===== config.mk =====
export PLATFORM = ihp-sg13g2
export DESIGN_NAME = ring_fifo
export DESIGN_NICKNAME = d
export VERILOG_FILES = /design/src/rtl/ring_fifo.sv
export SDC_FILE = /design/constraint.sdc
export NUM_CORES = 1
export LEC_CHECK = 0
export BUFFER_PORTS_ARGS = -buffer_cell sg13g2_buf_4
export CAP_MARGIN = 10
export CORE_MARGIN = 20
export CORE_UTILIZATION = 60
export CTS_CLUSTER_SIZE = 5
export DETAILED_ROUTE_END_ITERATION = 16
export PLACE_DENSITY = 0.82
export REMOVE_ABC_BUFFERS = 1
export SYNTH_ARGS = -nofsm -noshare
export SYNTH_HDL_FRONTEND = slang
export SYNTH_SLANG_ARGS = --single-unit

===== constraint.sdc =====
create_clock -name clk -period 3.4 [get_ports clk]
set_clock_uncertainty 0.2 [all_clocks]
set_input_delay 0.17 -clock clk [delete_from_list [all_inputs] [get_ports clk]]
set_output_delay 0.17 -clock clk [all_outputs]
set_load 0.01 [all_outputs]

===== src/rtl/ring_fifo.sv =====
// Circular-buffer FIFO with arbitrary depth, level counter, programmable
// almost-full/almost-empty thresholds, synchronous flush and sticky error flags.
module ring_fifo #(
  parameter int DATA_WIDTH = 8,
  parameter int FIFO_DEPTH = 8,
  parameter int AF_LEVEL   = FIFO_DEPTH - 1,
  parameter int AE_LEVEL   = 1,
  localparam int CW        = $clog2(FIFO_DEPTH + 1),
  localparam int PW        = $clog2(FIFO_DEPTH)
) (
  input  logic                  clk,
  input  logic                  reset_n,
  input  logic                  flush,
  input  logic                  wr_en,
  input  logic [DATA_WIDTH-1:0] wr_data,
  output logic                  wr_ready,
  input  logic                  rd_en,
  output logic                  rd_ready,
  output logic [DATA_WIDTH-1:0] rd_data,
  output logic                  rd_val,
  output logic [CW-1:0]         count,
  output logic                  almost_full,
  output logic                  almost_empty,
  output logic                  overflow,
  output logic                  underflow
);

  localparam logic [CW-1:0] DEPTH_C   = CW'(FIFO_DEPTH);
  localparam logic [CW-1:0] AF_C      = CW'(AF_LEVEL);
  localparam logic [CW-1:0] AE_C      = CW'(AE_LEVEL);
  localparam logic [CW-1:0] ONE_C     = CW'(1'b1);
  localparam logic [CW-1:0] ZERO_C    = {CW{1'b0}};
  localparam logic [PW-1:0] PTR_LAST  = PW'(FIFO_DEPTH - 1);
  localparam logic [PW-1:0] PTR_ZERO  = {PW{1'b0}};
  localparam logic [PW-1:0] PTR_ONE   = PW'(1'b1);

  logic [DATA_WIDTH-1:0] mem_r [FIFO_DEPTH];
  logic [PW-1:0]         wr_ptr_r;
  logic [PW-1:0]         rd_ptr_r;
  logic [CW-1:0]         count_r;
  logic [DATA_WIDTH-1:0] rd_data_r;
  logic                  rd_val_r;
  logic                  overflow_r;
  logic                  underflow_r;
  logic                  wr_acc_s;
  logic                  rd_acc_s;
  logic                  not_full_s;
  logic                  not_empty_s;

  // Wrap explicitly at FIFO_DEPTH-1 so non-power-of-two depths work.
  function automatic logic [PW-1:0] ptr_inc(input logic [PW-1:0] p);
    if (p == PTR_LAST) begin
      return PTR_ZERO;
    end else begin
      return p + PTR_ONE;
    end
  endfunction

  // Status decode and accept qualification from the registered count only.
  always_comb begin
    not_full_s  = (count_r != DEPTH_C);
    not_empty_s = (count_r != ZERO_C);
    wr_acc_s    = wr_en & not_full_s;
    rd_acc_s    = rd_en & not_empty_s;
  end

  // Storage array; deliberately left without reset.
  always_ff @(posedge clk) begin
    if (reset_n && !flush && wr_acc_s) begin
      mem_r[wr_ptr_r] <= wr_data;
    end
  end

  // Pointers, occupancy, read register and sticky flags.
  always_ff @(posedge clk) begin
    if (!reset_n) begin
      wr_ptr_r    <= PTR_ZERO;
      rd_ptr_r    <= PTR_ZERO;
      count_r     <= ZERO_C;
      rd_data_r   <= {DATA_WIDTH{1'b0}};
      rd_val_r    <= 1'b0;
      overflow_r  <= 1'b0;
      underflow_r <= 1'b0;
    end else if (flush) begin
      // rd_data is intentionally held across a flush.
      wr_ptr_r    <= PTR_ZERO;
      rd_ptr_r    <= PTR_ZERO;
      count_r     <= ZERO_C;
      rd_val_r    <= 1'b0;
      overflow_r  <= 1'b0;
      underflow_r <= 1'b0;
    end else begin
      if (wr_acc_s) begin
        wr_ptr_r <= ptr_inc(wr_ptr_r);
      end
      if (rd_acc_s) begin
        rd_ptr_r  <= ptr_inc(rd_ptr_r);
        rd_data_r <= mem_r[rd_ptr_r];
      end
      rd_val_r <= rd_acc_s;
      if (wr_en && !not_full_s) begin
        overflow_r <= 1'b1;
      end
      if (rd_en && !not_empty_s) begin
        underflow_r <= 1'b1;
      end
      case ({wr_acc_s, rd_acc_s})
        2'b10:   count_r <= count_r + ONE_C;
        2'b01:   count_r <= count_r - ONE_C;
        default: count_r <= count_r;
      endcase
    end
  end

  assign count        = count_r;
  assign wr_ready     = not_full_s;
  assign rd_ready     = not_empty_s;
  assign almost_full  = (count_r >= AF_C);
  assign almost_empty = (count_r <= AE_C);
  assign rd_data      = rd_data_r;
  assign rd_val       = rd_val_r;
  assign overflow     = overflow_r;
  assign underflow    = underflow_r;

endmodule

After elaboration in Yosys (flattened, before gate mapping)
Memories as Yosys holds them, arrays and structs flattened. A register that Yosys moved wholly into a read port is not among the register bits. Cells that the tools add are included.

Register bits after elaboration: 13. Memories: 1. RAM bits: 64. Output and inout bits: 19. Bits of input ports: 13.

$add $sub $neg: 4. Eq/ne operators: 5. Mux-type cells: 5. $lt $le $gt $ge: 2. Bitwise gates (word level): 4. Reductions and logical operators: 12.

Memory list: mem_r (depth 8, width 8, rd ports 1, clocked after memory_dff 1, wr ports 1, line 37) `logic [DATA_WIDTH-1:0] mem_r [FIFO_DEPTH];`.

Operator list (count): case mux 4 bit (2 select lines) (1); adder 3 x 1 -> 3 bit (second input constant) (2); == test 3 bit (second input constant) (2); 2-to-1 mux 3 bit (2); adder 4 x 1 -> 4 bit (second input constant) (1); >= comparator 4 x 3 -> 1 bit (second input constant) (1); less-or-equal comparator 4 x 1 -> 1 bit (second input constant) (1); logical AND 1 bit (4); zero test 1 bit (4); inequality test 4 bit (second input constant) (1); nonzero test 4 bit (1); subtractor 4 x 1 -> 4 bit (second input constant) (1); bitwise AND 1 bit (2); == test 2 x 1 -> 1 bit (second input constant) (1); == test 2 bit (second input constant) (1); 2-to-1 mux 1 bit (2); NOT 1 bit (2); AND reduction 2 bit (1); nonzero test 2 bit (1); OR reduction 2 bit (1).

Depth between registers and ports, before layout
Gate-level depths: netlist (run 1).

Word-level depth: 5. Mapped depth: 7. Mapped depth without buffers: 4.

Worst setup path before layout (run 1)
No wires, ideal clock.

Path kind: register -> register. Start point: register count_r[1], in the netlist count[1]. End point: register rd_data_r[3], in the netlist rd_data[3] (read register of mem_r). Setup time: 0.123 ns. Stages on the path, launching flop included: 8. Buffers on the path: 3. Clock period less this slack: 1.250 ns. Path slack: 2.150 ns. Arrival time: 0.927 ns. Cell sequence: dfrbpq_1 buf_8 or4_1 and2_1 buf_4 buf_8 o21ai_1 a21oi_1.

Longest elaborated chain between the ends: 3.

RTL lines: start, declared (line 40) `logic [CW-1:0] count_r;`; start signal, assigned (line 108) `2'b10: count_r <= count_r + ONE_C;`; start signal, assigned (line 109) `2'b01: count_r <= count_r - ONE_C;`; start signal, assigned (line 110) `default: count_r <= count_r;`; nonzero test 4 bit (line 62) `not_empty_s = (count_r != ZERO_C);`; named net rd_ready (line 18) `output logic rd_ready,`; bitwise AND 1 bit (line 64) `rd_acc_s = rd_en & not_empty_s;`; AND reduction 2 bit (no line); end, declared (line 41) `logic [DATA_WIDTH-1:0] rd_data_r;`.

The timed path passes the listed nets, and every way through them passes these cells. A chain may end at the register's enable or synchronous reset.

==> reports/qor.csv, run 1 <==
stage;metric;value;unit
drt;vias per inst;5.69;
worst_setup_path;CP Class;register to register;
grt;Overflow after GRT;0;
synth;area leader, netlist;dfrbpq_1;
floorplan;Core Region;11600;sq um
placement;pre-CTS WS;1.64;ns
worst_setup_path;CP max stage delay;0.40;ns
timing;fmax;0.500;GHz
run;maxcap violations;0;
synth;count leader, synth;dfrbpq_1;
worst_hold_path;hold-critical path depth;2;
worst_setup_path;worst path required time;3.42;ns
drt;Final ANT Viol Nets;0;
synth;Primary FF master, synth;dfrbpq_1;
drt;DRT iter0 DRCs;134;
grt;first-pass GRT wire length;18800;um
final_layout;Syn-to-layout area delta;22.3;%
pwr;Pwr per Cell Area;249;nW/um^2
timing;setup TNS;0;ns
worst_setup_path;crit path launch type;register;
placement;Post-DP HPWL;8520;um
status;violated checks;fanout limit;
timing;Slew Viols, Final;0;
synth;Synth cell types;31;
final_layout;Antenna Diode Count;0;
final_layout;share of post-route cells with drive strength above 1;13.1;%
timing;RSZ-0062 raised after global routing;no;
grt;vias in the first global route;2721;
worst_setup_path;CP max FO;6;
timing;period utilisation layout;58.8;%
floorplan;die width;150;um
worst_setup_path;Worst path slowest cell;dlygate4sd3_1;
pwr;Tot Pwr;2.21;mW
worst_setup_path;CP endpoint kind;register;
worst_setup_path;r2r startpoint;rd_ptr_r[0]$_SDFFE_PP0P_;
timing;Fin Hold WS;0.0882;ns
synth;Mapped Area;7270;sq um
floorplan;Tapcells;0;
worst_hold_path;Hold Path Class;register to register;
timing;Rel. slew slack;68.3;%
cts;Post-CTS Resized;0;
synth;largest cells by area after synthesis;dfrbpq_1, mux2_1, mux4_1;
cts;clock latency on the worst-skew pair;0.34;ns
cts;Clock transition at path regs;0.04;ns
synth;Synth top area share;57.3;%
placement;routability cong.;0.469;
worst_setup_path;CP Data Arrival Time;2.02;ns
floorplan;total die area;22500;sq um
worst_setup_path;reg-to-reg endpoint;rd_data[0]$_SDFFE_PN0P_;
cts;CTS tree;done;
drt;via count;2559;
grt;initial antenna violation count;0;
cts;Max Root-Sink Buffers;2;
worst_setup_path;CP Cell Sequence;buf_1 > buf_1 > mux4_1 > a21oi_1 > a21oi_1 > dlygate4sd3_1;
worst_setup_path;Reg2Reg Depth;6;
worst_hold_path;hold worst-path end;underflow$_SDFFE_PP0P_;
synth;#FFs+latches synth;85;
drt;Pre-antenna DRT Iters;4;
drt;total wire length;12100;um
cts;H-tree depth;4;
timing;setup ws final;1.40;ns
drt;DRC Markers;0;
floorplan;initial core utilization;62.8;%
cts;clk sink count;85;
synth;Seq/Total Area, Yosys;57.3;%
floorplan;Die Ht;150;um
cts;Post-CTS Setup Repair Bufs;0;
synth;Warnings, synthesis;1;
timing;max-fanout violation count;1;
cts;Root Driver;buf_4;
cts;CTS Buf Count;17;
pwr;Leak Pwr;233;nW
timing;Slew @ Worst Pin;0.794;ns
synth;Commonest cells post-synth;dfrbpq_1, mux2_1, a21oi_1;
status;status;finished with violations;
synth;syn avg cell area;24.8;sq um
final_layout;Final #Nets;454;
grt;largest net degree at the start of global routing;17;
cts;CTS Hold Bufs;14;
timing;Tmin final;2.00;ns
pwr;VDD IR max;0.00367;V
synth;synthesized instance count;293;
floorplan;row cnt;28;
timing;final setup fails;0;
grt;total global routing track utilization;7.79;%
floorplan;I/O pins;32;
timing;final hold vios;0;
placement;Port Buffer Count;31;
worst_hold_path;HP Start;underflow$_SDFFE_PP0P_;
worst_setup_path;r2r setup slk;1.40;ns
drt;Avg WL per Cell;26.8;um
==> cell families (layout without fill, tap and decap cells) <==
family | Yosys count | after routing | synth area share [%]
AO/OA/AOI/OAI | 37 | 37 | 4.87
XOR/XNOR | 7 | 7 | 1.40
buffers and inverters | 21 | 94 | 3.62
flip-flops | 85 | 85 | 57.3
multiplexers | 82 | 82 | 24.9
other | 1 | 85 | 0.0999
AND/OR/NAND/NOR | 60 | 60 | 7.86
==> final cells by class <==
type	instances	area, sq um
Sequential cell	85	4160
Multi-Input combinational cell	186	2830
Fill cell	444	2690
Timing Repair Buffer	62	802
Tie cell	85	617
Clock buffer	17	392
Clock inverter	11	59.9
Inverter	4	21.8
==> power breakdown <==
group          internal [mW]  switching, mW
Clock                  0.365          0.262
Combinational         0.0828         0.0582
Sequential              1.42         0.0205
Total                   1.87          0.340
==> cell usage in the layout (no fill, tap or decap), types with 3 or more instances in the layout <==
cell           count
xnor2_1            4
mux4_1            16
nand2b_1           4
inv_1             15
buf_1             17
o21ai_1           10
buf_8             16
nor2b_1           13
nor3_2             3
nand2_2            5
a21oi_1           23
nor2_1            11
mux2_1            66
xor2_1             3
buf_4             32
nand4_1            3
tiehi             85
dfrbpq_1          85
nand3_1            8
nand2_1            5
dlygate4sd3_1     14
==> critical path: cells and delay by family, from the launching register on <==
kind	cells	cell delay (ns)
AO/OA/AOI/OAI	2	0.17
flip-flops	1	0.23
buffers and inverters	3	0.96
multiplexers	1	0.31
==> sequential cells by signal, summed over array words and instances, names as in the netlist <==
| name | flops |
|---|---|
| count | 4 |
| mem_r | 64 |
| overflow | 1 |
| rd_data | 8 |
| rd_ptr_r | 3 |
| rd_val | 1 |
| underflow | 1 |
| wr_ptr_r | 3 |
==> worst max path at each step <==
stage,startpoint,to,slack [ns],cells past startpoint
final,rd_ptr_r[0]$_SDFFE_PP0P_,rd_data[0]$_SDFFE_PN0P_,1.40,6
after global routing,rd_ptr_r[0]$_SDFFE_PP0P_,rd_data[0]$_SDFFE_PN0P_,1.34,6
after CTS,rd_ptr_r[0]$_SDFFE_PP0P_,rd_data[0]$_SDFFE_PN0P_,1.44,6
after detailed placement,count[0]$_SDFFE_PP0P_,mem_r[6][0]$_DFFE_PP_,1.64,4
after global placement,count[0]$_SDFFE_PP0P_,mem_r[6][5]$_DFFE_PP_,1.66,4
after floorplan,rd_ptr_r[0]$_SDFFE_PP0P_,rd_data[0]$_SDFFE_PN0P_,1.88,4
==> stage by stage <==
step	utilization (%)	area, sq um	std cells
3_5_place_dp	70.9	8210	408
2_1_floorplan	-	7640	360
4_1_cts	76.8	8890	450
5_1_grt	76.8	8890	450
3_3_place_gp	70.9	8210	408
6_report	76.8	8890	450
==> per-layer routing <==
| layer | vias up | GRT usage, % | wire, um |
|---|---|---|---|
| Metal2 | 1147 | 20.4 | 6870 |
| Metal4 | 0 | 0 | 239 |
| Metal1 | 1367 | - | - |
| Metal5 | - | 0 | 0 |
| Metal3 | 45 | 11.8 | 4960 |
Power figures use the tool's default switching activity.
==> inputs of run 2 (changes only) <==
- ABC_AREA: default -> 1
- CORE_UTILIZATION: 60 -> 59
- PLACE_DENSITY: 0.82 -> 0.8
- clock period: 3.4 -> 1.95 ns (I/O delays scaled with it)
==> reports/qor.csv, run 2 <==
stage;metric;value;unit
worst_setup_path;CP max FO;8;
final_layout;Reg with most FFs;mem_r;
cts;CTS tree;done;
final_layout;fillers;577;
cts;clk sink count;85;
placement;routability cong.;0.473;
placement;pre-CTS WS;0.302;ns
cts;Root Driver;buf_4;
worst_setup_path;delay-heaviest family, CP;buffers and inverters;
cts;H-tree depth;4;
drt;Metal2 Wirelength;7070;um
final_layout;multi-input logic area;2990;sq um
placement;Placed Area;8620;sq um
synth;Mapped Area;7600;sq um
timing;final setup fails;0;
timing;max-fanout violation count;1;
synth;Seq/Total Area, Yosys;54.8;%
cts;Clock transition at path regs;0.03;ns
worst_setup_path;CP endpoint kind;register;
drt;DRT iter0 DRCs;207;
synth;count leader, synth;nand2_1;
pwr;VDD IR max;0.00567;V
final_layout;commonest cells after routing, fill and taps aside;nand2_1, dfrbpq_1, tiehi;
floorplan;total die area;23600;sq um
pwr;Clk network pwr share;28.6;%
cts;clock latency on the worst-skew pair;0.34;ns
pwr;switching power;0.604;mW
synth;Commonest cells post-synth;nand2_1, dfrbpq_1, nand3_1;
drt;Avg WL per Cell;21.1;um
pwr;Leak Pwr;245;nW
floorplan;die width;153;um
worst_setup_path;CP Data Arrival Time;1.82;ns
synth;largest cells by area after synthesis;dfrbpq_1, nand2_1, nand3_1;
cts;Max Root-Sink Buffers;2;
final_layout;Antenna Diode Count;0;
worst_hold_path;Hold Path Class;register to register;
final_layout;max reg flops;64;
grt;vias in the first global route;3692;
floorplan;I/O pins;32;
synth;Synth top area share;54.8;%
final_layout;Core Util, Final;74.8;%
floorplan;row cnt;29;
drt;top layer in use;Metal5;
grt;initial antenna violation count;0;
drt;vias per inst;5.48;
placement;Post-DP HPWL;10900;um
grt;first-pass GRT wire length;22600;um
floorplan;Tapcells;0;
final_layout;Syn-to-layout area delta;22.2;%
drt;Final ANT Viol Nets;0;
final_layout;share of post-route cells with drive strength above 1;10.7;%
synth;Synth cell types;24;
timing;Rel. slew slack;90.7;%
drt;WL Metal3;6370;um
timing;Slew @ Worst Pin;0.232;ns
worst_setup_path;Worst Path Buf+Inv;7;
status;status;finished with violations;
synth;#FFs+latches synth;85;
worst_setup_path;Worst path slowest cell;dlygate4sd3_1;
drt;total wire length;13900;um
timing;fmax;0.555;GHz
run;maxcap violations;0;
worst_setup_path;CP max stage delay;0.45;ns
floorplan;Core Region;12400;sq um
pwr;Pwr per Cell Area;411;nW/um^2
synth;Primary FF master, synth;dfrbpq_1;
timing;Tmin final;1.80;ns
worst_setup_path;crit path launch type;input pin;
timing;RSZ-0062 raised after global routing;no;
timing;final hold vios;0;
worst_setup_path;CP Cell Sequence;dlygate4sd3_1 > buf_4 > inv_4 > nor2_1 > dlygate4sd3_1 > inv_4 > nor2_2 > buf_1 > buf_1 > nand3_1 > nand2_1;
timing;period utilisation layout;92.4;%
grt;Overflow after GRT;0;
grt;largest net degree at the start of global routing;17;
cts;Post-CTS Resized;0;
placement;Port Buffer Count;31;
worst_setup_path;CP Class;input pin to register;
pwr;internal power;3.21;mW
final_layout;Final #Nets;661;
timing;Slew Viols, Final;0;
timing;setup TNS;0;ns
drt;Pre-antenna DRT Iters;5;
status;violated checks;fanout limit;
floorplan;initial core utilization;61.2;%
pwr;sequential power share;65.8;%
final_layout;Seq. cell area;4160;sq um
floorplan;Die Ht;153;um
timing;setup ws final;0.148;ns
grt;total global routing track utilization;8.34;%
pwr;Switching Fraction;15.9;%
worst_setup_path;worst path required time;1.96;ns
pwr;Combinational Power Share;5.6;%
synth;Warnings, synthesis;1;
final_layout;Finished Cell Area;9280;sq um
final_layout;commonest non-fill, non-tap cell in the layout;nand2_1;
worst_setup_path;r2r setup slk;0.25;ns
drt;DR WL Metal4;434;um
cts;CTS Buf Count;17;
synth;area leader, netlist;dfrbpq_1;
drt;via count;3599;
synth;syn avg cell area;15.7;sq um
drt;DRC Markers;0;
synth;synthesized instance count;484;
==> run 2: cell count changes in the layout (fill, tap and decap cells not counted), sizes merged, moves of 5 or more <==
cell,previous run,this run
a21oi,24,32
buf,65,81
inv,15,38
mux2,66,0
mux4,16,0
nand2,10,147
nand2b,5,28
nand3,8,76
nor2,12,24
nor2b,13,2
nor3,4,9
o21ai,10,35
==> run 2: layout make-up <==
class	instances	area share [%]
Timing Repair Buffer	77	9.71
Tie cell	85	6.64
Sequential cell	85	44.9
Clock inverter	11	0.645
Clock buffer	17	4.22
Multi-Input combinational cell	355	32.2
Inverter	27	1.72
==> run 2: repair_timing <==
action	CTS	global route
hold buffers	13	0
setup buffers	0	0
hold endpoints to repair	85	0
==> run 2: metrics by stage <==
step / hold slack (ns) / cells / power, mW
floorplan: -0.00896 / 552 / 2.65
global placement: 0.0765 / 616 / 2.72
detailed placement: 0.0802 / 616 / 2.72
CTS: 0.0911 / 657 / 3.82
global route: 0.105 / 657 / 3.93
finish: 0.0894 / 657 / 3.81
==> run 2: path summary, 6_finish.rpt <==
kind | startpoint | to | cells after the start
hold reg to reg | mem_r[4][0]$_DFFE_PP_ | mem_r[4][0]$_DFFE_PP_ | 2
hold / removal | mem_r[4][0]$_DFFE_PP_ | mem_r[4][0]$_DFFE_PP_ | 2
setup reg to reg | count[2]$_SDFFE_PP0P_ | mem_r[7][1]$_DFFE_PP_ | 10
setup / recovery | reset_n | mem_r[7][1]$_DFFE_PP_ | 11
==> run 2: layer usage <==
metal / GRT usage [%] / up-vias
Metal5: 0 / -
Metal4: 0.0194 / 2
Metal3: 13.6 / 93
Metal2: 20.5 / 1590
Metal1: - / 1914
==> run 2: cell families after synthesis <==
family	after synthesis	share of synthesized area, %
and+or+nand+nor	287	31.2
DFF	85	54.8
AOI/OAI and AO/OA	67	8.00
buffers and inverters	43	5.75
xor gates and xnor gates	1	0.191
other	1	0.0955
==> run 2: power groups by stage <==
| stage | Clock, mW | Sequential [mW] | Combinational [mW] |
|---|---|---|---|
| detailed placement | 0 | 2.53 | 0.194 |
| finish | 1.09 | 2.51 | 0.215 |
| global route | 1.17 | 2.51 | 0.244 |
| CTS | 1.10 | 2.51 | 0.212 |
| global placement | 0 | 2.53 | 0.190 |
| floorplan | 0 | 2.52 | 0.129 |
==> run 2: worst min-delay path, cell delays in order, from the launching register on <==
cell	delay, ns
dfrbpq_1	0.18
nand2_1	0.04
o21ai_1	0.04
==> inputs of run 3 (changes only) <==
- SETUP_SLACK_MARGIN: default -> 0.4
==> reports/qor.csv, run 3 (synthesis gave the netlist of run 2 again) <==
stage;metric;value;unit
timing;Tmin final;1.48;ns
worst_setup_path;reg-to-reg endpoint;mem_r[5][6]$_DFFE_PP_;
final_layout;Reg with most FFs;mem_r;
drt;via count;3766;
timing;setup ws final;0.467;ns
floorplan;I/O pins;32;
grt;total global routing track utilization;8.48;%
pwr;switching power;0.606;mW
worst_setup_path;Worst path slowest cell;dfrbpq_2;
cts;clock latency on the worst-skew pair;0.34;ns
grt;Overflow after GRT;0;
drt;Pre-antenna DRT Iters;4;
pwr;Combinational Power Share;5.9;%
final_layout;Antenna Diode Count;0;
worst_setup_path;CP Cell Sequence;nor2_2 > nand3_1 > nand2_2 > nor2b_2 > inv_2 > nor2_2 > buf_1 > buf_1 > buf_2 > nand3_1 > nand2_1;
timing;setup TNS;0;ns
grt;busiest grt layer;Metal2;
final_layout;Core Util, Final;76.4;%
grt;vias in the first global route;3731;
placement;Port Buffer Count;31;
final_layout;commonest non-fill, non-tap cell in the layout;nand2_1;
floorplan;Tapcells;0;
placement;Post-DP HPWL;10900;um
timing;Fin Hold WS;0.0910;ns
worst_setup_path;CP endpoint kind;register;
grt;initial antenna violation count;0;
final_layout;share of post-route cells with drive strength above 1;12.8;%
floorplan;die width;153;um
drt;Avg WL per Cell;22.2;um
cts;Clock transition at path regs;0.03;ns
floorplan;Die Ht;153;um
timing;Slew Viols, Final;0;
worst_setup_path;CP max stage delay;0.22;ns
drt;Final ANT Viol Nets;0;
final_layout;Syn-to-layout area delta;24.9;%
pwr;Pwr per Cell Area;403;nW/um^2
floorplan;initial core utilization;61.2;%
pwr;VDD IR max;0.00592;V
timing;RSZ-0062 raised after global routing;no;
worst_setup_path;r2r startpoint;count[0]$_SDFFE_PP0P_;
worst_setup_path;CP Class;register to register;
pwr;Clk network pwr share;28.5;%
drt;vias per inst;5.60;
timing;max-fanout violation count;1;
status;violated checks;fanout limit;
timing;Slew @ Worst Pin;0.221;ns
worst_hold_path;Hold Path Class;register to register;
cts;Root Driver;buf_4;
worst_setup_path;crit path launch type;register;
final_layout;Finished Cell Area;9490;sq um
grt;Metal3 usage;13.7;%
timing;fmax;0.675;GHz
timing;final setup fails;0;
drt;DRT iter0 DRCs;271;
timing;period utilisation layout;76.0;%
final_layout;Final #Nets;676;
worst_setup_path;CP endpoint;mem_r[5][6]$_DFFE_PP_;
placement;routability cong.;0.473;
drt;DRC Markers;0;
final_layout;max reg flops;64;
worst_setup_path;worst path required time;1.96;ns
final_layout;fillers;546;
worst_setup_path;Worst Setup SP;count[0]$_SDFFE_PP0P_;
worst_setup_path;CP max FO;8;
worst_setup_path;Reg2Reg Depth;11;
pwr;Switching Fraction;15.9;%
placement;pre-CTS WS;0.302;ns
pwr;internal power;3.21;mW
drt;total wire length;14900;um
cts;H-tree depth;4;
cts;clk sink count;85;
floorplan;total die area;23600;sq um
worst_setup_path;r2r setup slk;0.47;ns
grt;largest net degree at the start of global routing;17;
grt;first-pass GRT wire length;22900;um
cts;CTS tree;done;
placement;Placed Area;8620;sq um
run;maxcap violations;0;
timing;final hold vios;0;
pwr;Leak Pwr;239;nW
worst_setup_path;CP Data Arrival Time;1.49;ns
timing;Rel. slew slack;91.2;%
cts;Max Root-Sink Buffers;2;
cts;CTS Buf Count;17;
grt;routing usage on Metal4;0.0194;%
floorplan;Core Region;12400;sq um
floorplan;row cnt;29;
pwr;sequential power share;65.6;%
final_layout;commonest cells after routing, fill and taps aside;nand2_1, tiehi, dfrbpq_1;
grt;Metal2 Track Usage GR;21.1;%
status;status;finished with violations;
-- run 3: cell count changes in the layout (fill, tap and decap cells not counted), moves of 2 or more --
cell,before,now
buf_2,0,7
dfrbpq_1,85,82
dlygate4sd3_1,13,15
buf_1,33,36
buf_8,16,19
dfrbpq_2,0,3
-- run 3: cell type report --
cell class,instances,area [sq um],share of cell area [%]
tie,85,617,6.50
sequential,85,4170,43.9
timing repair buffer,92,1090,11.5
clock inverter,11,59.9,0.631
inverter,27,161,1.70
multi-input combinational,355,3000,31.6
clock buffer,17,392,4.13
-- run 3: worst min path at each step --
stage,from,end,cells after the start
2_1_floorplan,reset_n,rd_data[0]$_SDFFE_PN0P_,2
3_3_place_gp,mem_r[0][2]$_DFFE_PP_,mem_r[0][2]$_DFFE_PP_,2
3_5_place_dp,mem_r[0][5]$_DFFE_PP_,mem_r[0][5]$_DFFE_PP_,2
4_1_cts,mem_r[0][5]$_DFFE_PP_,mem_r[0][5]$_DFFE_PP_,2
5_1_grt,mem_r[7][2]$_DFFE_PP_,mem_r[7][2]$_DFFE_PP_,2
6_report,mem_r[1][5]$_DFFE_PP_,mem_r[1][5]$_DFFE_PP_,2
-- run 3: routing by layer --
metal / share of wire (%) / vias up / routed length, um
Metal5: 0.21 / - / 32
Metal4: 6.0 / 4 / 888
Metal3: 44 / 146 / 6580
Metal2: 50 / 1676 / 7400
Metal1: - / 1940 / -
-- run 3: metrics by stage --
| step | total power [mW] | cells |
|---|---|---|
| after floorplan | 2.65 | 552 |
| after global placement | 2.72 | 616 |
| after detailed placement | 2.72 | 616 |
| after CTS | 3.82 | 661 |
| after global routing | 3.94 | 672 |
| final | 3.82 | 672 |
-- run 3: critical path: cells and delay by family, from the launching register on --
| kind | cells | cell delay, ns |
|---|---|---|
| AND/OR/NAND/NOR | 7 | 0.62 |
| buffers and inverters | 4 | 0.32 |
| flip-flops | 1 | 0.22 |
-- run 3: power groups by stage --
stage,Sequential [mW],Combinational [mW],Clock (mW)
after floorplan,2.52,0.129,0
after global placement,2.53,0.190,0
after detailed placement,2.53,0.194,0
after CTS,2.51,0.214,1.10
after global routing,2.51,0.252,1.17
final,2.51,0.224,1.09
-- run 3: timing repair --
item | in CTS | in global routing
hold buffers | 15 | 0
setup buffers | 2 | 11
pin swaps | 1 | 6
gates resized for setup | 9 | 6
setup endpoints to repair | 21 | 66
hold endpoints to repair | 85 | 0
